==> config.mk <==
export PLATFORM = asap7
export DESIGN_NAME = reg_file
export DESIGN_NICKNAME = d
export VERILOG_FILES = /design/src/rtl/reg_file.sv
export SDC_FILE = /design/constraint.sdc
export NUM_CORES = 2
export LEC_CHECK = 0
export BUFFER_PORTS_ARGS = -buffer_cell BUFx4_ASAP7_75t_R
export CAP_MARGIN = 20
export CORE_ASPECT_RATIO = 0.7
export CORE_MARGIN = 1
export CORE_UTILIZATION = 60
export CORNER = TC
export DETAILED_ROUTE_END_ITERATION = 6
export GPL_TIMING_DRIVEN = 0
export PLACE_DENSITY = 0.85
export RECOVER_POWER = 25
export SETUP_SLACK_MARGIN = 20.0
export SYNTH_ARGS = -nofsm -noshare
export SYNTH_HDL_FRONTEND = slang
export SYNTH_SLANG_ARGS = --single-unit
==> constraint.sdc <==
# times in ps, capacitances in fF
create_clock -name clk -period 700 [get_ports clk]
set_clock_uncertainty 20 [all_clocks]
set_input_delay 175 -clock clk [delete_from_list [all_inputs] [get_ports clk]]
set_output_delay 175 -clock clk [all_outputs]
set_load 1 [all_outputs]
==> src/rtl/reg_file.sv <==
// Register file: 2^ADDR_W x WIDTH, one write port, two registered read ports, R0 hardwired to zero.
// Define RF_BYPASS_EN to forward same-edge write data to a colliding read (write-first).
module reg_file #(
    parameter int WIDTH  = 32,
    parameter int ADDR_W = 5
) (
    input  logic              clk,
    input  logic              rst,
    input  logic              we,
    input  logic [ADDR_W-1:0] waddr,
    input  logic [WIDTH-1:0]  wdata,
    input  logic              re,
    input  logic [ADDR_W-1:0] raddr_a,
    input  logic [ADDR_W-1:0] raddr_b,
    output logic [WIDTH-1:0]  rdata_a,
    output logic [WIDTH-1:0]  rdata_b
);

    localparam int DEPTH = 2 ** ADDR_W;

    logic [WIDTH-1:0] mem [DEPTH];
    logic [WIDTH-1:0] rd_a;
    logic [WIDTH-1:0] rd_b;
    logic             wr_ok;

    assign wr_ok = we && (waddr != '0);

    always_comb begin
        rd_a = mem[raddr_a];
        rd_b = mem[raddr_b];
`ifdef RF_BYPASS_EN
        if (wr_ok && (waddr == raddr_a)) rd_a = wdata;
        if (wr_ok && (waddr == raddr_b)) rd_b = wdata;
`endif
        // R0 reads zero even if a write to it is in flight
        if (raddr_a == '0) rd_a = '0;
        if (raddr_b == '0) rd_b = '0;
    end

    always_ff @(posedge clk) begin
        if (!rst) begin
            for (int i = 0; i < DEPTH; i++) mem[i] <= '0;
        end else if (wr_ok) begin
            mem[waddr] <= wdata;
        end
    end

    always_ff @(posedge clk) begin
        if (!rst) begin
            rdata_a <= '0;
            rdata_b <= '0;
        end else if (re) begin
            rdata_a <= rd_a;
            rdata_b <= rd_b;
        end
    end

endmodule
Word-level counts from Yosys, hierarchy flattened --
Memory sizes are Yosys's and may differ from the RTL's. Index checks and enable logic that the tools add are counted.
Word-level totals: bits in registers 64, memory bits (writable) 1024, input port bits 51, memories 1
Memories:
- mem | words 32, width 32, rd ports 2, clocked after Yosys merged registers in 0, write ports 32, line 21 | logic [WIDTH-1:0] mem [DEPTH];
Operators by class: muxes and demuxes 9, reduce and logical (&&, ||, !) cells 5
Operator list (number):
- 2-to-1 mux 32 bit | 3
- OR reduction 32 bit | 1
- logical NOT 5 bit | 2
- 2-to-1 mux 1 bit | 5
- 2-to-1 mux 5 bit | 1
- nonzero test 5 bit | 1
- logical AND 1 bit | 1

Depth between registers and ports, before layout --
word-level depth 7, depth in mapped cells 10, mapped depth without buffers 6

Worst setup path after synthesis --
Ideal clock, no wire load.
path kind input port to flip-flop, start point in waddr[2], end point mem mem[24][10], library setup time 20.0 ps, data arrival time 403.8 ps, required time 660.0 ps, slack 256.2 ps, stages on the path 7, path buffers 3, cells stage by stage BUFx2 -> OR3x1 -> AND5x2 -> BUFx3 -> AND4x1 -> BUFx2 -> AO21x1
RTL lines:
- from (decl) | line 10 | input logic [ADDR_W-1:0] waddr,
- to (decl) | line 21

Worst setup path in the final report --
start point in raddr_b[2], end point reg rdata_b[6]
On the way: cells in the longest elaborated chain, start to end 2, elaborated cells between the ends (all ways) 3
Ends and longest elaborated chain:
- from (decl) | line 14 | input logic [ADDR_W-1:0] raddr_b,
- memory read (32 x 32 bit) or logical NOT 5 bit (tied branches)
- 2-to-1 mux 32 bit (*) | line 37 | if (raddr_b == '0) rd_b = '0;
- to (signal assigned) | line 54 | rdata_b <= rd_b;
- to (decl) | line 16 | output logic [WIDTH-1:0] rdata_b
Every way passes the cells marked *; elsewhere a longest branch is shown, timed or not. A chain may end at the register's enable or synchronous reset.

==> flow_metrics.py <==
metrics = {
    "sta": {
        "drv_slew": 0,
        "min_period_ps": 487.8,
        "setup_tns_ps": 0,
        "fin_crit_sh": 0.6968,
        "hold_viol": 0,
        "setup-violations-final": 0,
        "slew_headroom": 0.6566,
        "fmax_mhz": 2050,
        "hold_ws_ps": 53.75,
        "rsz0062_at_grt": "no",
        "worst_pin_slew_ps": 109.9,
    },
    "synth": {
        "avgSynthCellArea_um2": 0.1132,
        "netlist_instances": 7815,
        "netlist.top_cell.by_area": "DFFHQNx1",
        "async_flop_share": 0,
        "synth.distinct_cells": 33,
        "syn_area_um2": 884.5,
        "synth_top_cell_area_share": 0.3482,
        "synthTopCellsByArea": "DFFHQNx1 (35%), AO21x1 (14%), AND3x1 (10%), OA211x2 (8.8%), NAND2x1 (6.6%)",
        "ys_ff_latch": 1056,
        "synth_nets": 7866,
        "synth-seq-area-share": 0.3482,
        "ys.flop_type": "DFFHQNx1",
        "ys_warn_count": 1,
    },
    "pwr": {
        "pwr-share-clk": 0.388,
        "netSwitchingFraction": 0.2709,
        "power_density_nw_per_um2": 4369,
        "p_seq_frac": 0.449,
        "ir_drop_uv": 2568,
        "p_int_w": 0.002972,
        "fin_total_pwr_w": 0.004077,
        "p_comb_frac": 0.163,
        "p_leak_nw": 909.1,
        "switchingPower_w": 0.001104,
    },
    "grt": {
        "grt.total_usage": 0.2534,
        "grt_pass1_wl_um": 48210,
        "grt_overflow": 0,
        "grt_max_degree": 26,
        "grt_pass1_vias": 68100,
    },
    "route": {
        "drt_first_pass_iters": 7,
        "wirelength_um": 36660,
        "wl_per_cell_um": 4.409,
        "drtAntennaViolNets": 0,
        "avgViaCountPerCell": 10.37,
        "drt_iter0_drc": 3532,
        "via_count": 86220,
        "drc": 0,
    },
    "cts": {
        "clkTransAtPathRegs_ps": 20,
        "h-tree-depth": 2,
        "clockBufferDepth": 3,
        "cts_tree": "built",
        "cts_num_sinks": 1056,
        "ctsHoldBuffers": 0,
        "ctsResizeCount": 0,
        "cts_setup_buffers": 0,
        "numCtsBuffers": 53,
        "root_buffer": "BUFx16f",
        "clk_latency_ps": 110,
    },
    "layout": {
        "synthToLayoutAreaGrowth_pct": 5.519,
        "fillers": 7508,
        "insertedDiodeCount": 0,
        "drive_above_1_share": 0.2762,
        "fin_area_um2": 933.3,
        "layout_common_cells": "AO21x1 (1402), INVx1 (1072), DFFHQNx1 (1056)",
        "final_common_cell": "AO21x1",
        "fin_util": 0.6389,
        "nets": 8027,
    },
    "worst_setup_path": {
        "crit_arrival_ps": 560,
        "slowest_stage": "AND2x2",
        "endpoint_kind": "register",
        "crit_family": "buffers and inverters",
        "r2r_slack_ps": 377,
        "cp-start-kind": "input pin",
        "crit_required_ps": 772,
        "crit_type": "input pin to register",
        "max_stage_delay_ps": 57,
        "cp_cell_sequence": "BUFx4 > BUFx3 > AND2x2 > BUFx4f > BUFx2 > AOI22x1 > AO32x1 > OA21x2 > OA211x2",
        "crit_buf_inv": 4,
        "path_max_fanout": 10,
    },
    "job": {
        "cap_violations": 0,
    },
    "placement": {
        "gp_congestion": 0.8196,
        "place_area_um2": 903.9,
        "place_hpwl_um": 27920,
        "portBuffers": 106,
    },
    "die": {
        "boundaryPins": 115,
        "dieWidth_um": 47.89,
        "core_region_area_um2": 1461,
        "dieHeight_um": 34.12,
        "die-area_um2": 1634,
        "row_count": 118,
        "initial_core_util": 0.6055,
    },
    "worst_hold_path": {
        "hold_class": "register to register",
    },
    "run_status": {
        "status": "complete, no violations",
    },
}
==> metal layers <==
| layer | global-route usage | vias to the layer above | wire, um |
|---|---|---|---|
| M1 | - | 26970 | - |
| M2 | 0.5141 | 42250 | 8704 |
| M3 | 0.4076 | 13450 | 13540 |
| M4 | 0.2444 | 2746 | 10950 |
| M5 | 0.08541 | 783 | 2324 |
| M6 | 0.03353 | 24 | 1107 |
| M7 | 0.0005131 | - | 25 |
==> cells in the mapped netlist (all sizes together) (85+ instances only) <==
cell / count
AOI22: 100
AO221: 85
AND3: 1012
NOR2: 202
OA211: 667
OR3: 121
INV: 1074
AND2: 258
OA21: 186
BUF: 810
NAND2: 668
DFFHQN: 1056
AO21: 1402
==> layout make-up <==
cell class | count | area (um2) | area share
sequential | 1056 | 307.9 | 0.3299
buffer | 810 | 62.71 | 0.06719
inverter | 1074 | 47.01 | 0.05037
multi-input combinational | 4875 | 466.6 | 0.5000
timing repair buffer | 106 | 10.82 | 0.01159
clock inverter | 4 | 0.3645 | 0.0003906
clock buffer | 94 | 29.19 | 0.03128
tap | 296 | 8.631 | 0.009249
==> power by group through the flow <==
| stage | combinational (W) | clock (W) | sequential [W] |
|---|---|---|---|
| 2_1_floorplan | 0.000435 | 0 | 0.00189 |
| 3_3_place_gp | 0.000614 | 0 | 0.00190 |
| 3_5_place_dp | 0.000619 | 0 | 0.00190 |
| 4_1_cts | 0.000621 | 0.00154 | 0.00184 |
| 5_1_grt | 0.000649 | 0.00160 | 0.00183 |
| 6_report | 0.000664 | 0.00158 | 0.00183 |
==> flip-flops by register name (all words and copies together) (netlist names) <==
| signal | cells |
|---|---|
| rdata_b | 32 |
| mem | 992 |
| rdata_a | 32 |
==> worst register-to-register path, stage delays in order, from the launching register on <==
cell,delay [ps]
DFFHQNx1,67
NAND2x1,13
OA211x2,36
OA21x2,25
OR4x1,64
AO221x1,48
OA211x2,36
==> kinds of logic (layout without fill, tap and decap cells) <==
logic type             Yosys count  in the layout  share of synthesized area
and+or+nand+nor               2312           2312                     0.2298
DFF                           1056           1056                     0.3482
buffers and inverters         1884           2088                     0.1241
AOI/OAI and AO/OA             2563           2563                     0.2979
==> through the flow <==
| step | instances | setup WS, ps |
|---|---|---|
| 2_1_floorplan | 7815 | 256.2 |
| 3_3_place_gp | 8217 | 139.1 |
| 3_5_place_dp | 8217 | 138.3 |
| 4_1_cts | 8315 | 241.8 |
| 5_1_grt | 8315 | 228.7 |
| 6_report | 8315 | 212.2 |
==> worst paths after layout <==
check | from | depth (start not counted) | end
max | raddr_b[2] | 9 | rdata_b[6]
min | rdata_a[6] | 2 | rdata_a[6]
max reg2reg | mem[31][22] | 6 | rdata_b[22]
min reg2reg | rdata_a[6] | 2 | rdata_a[6]
No activity file was read; power rests on OpenSTA's default activity.
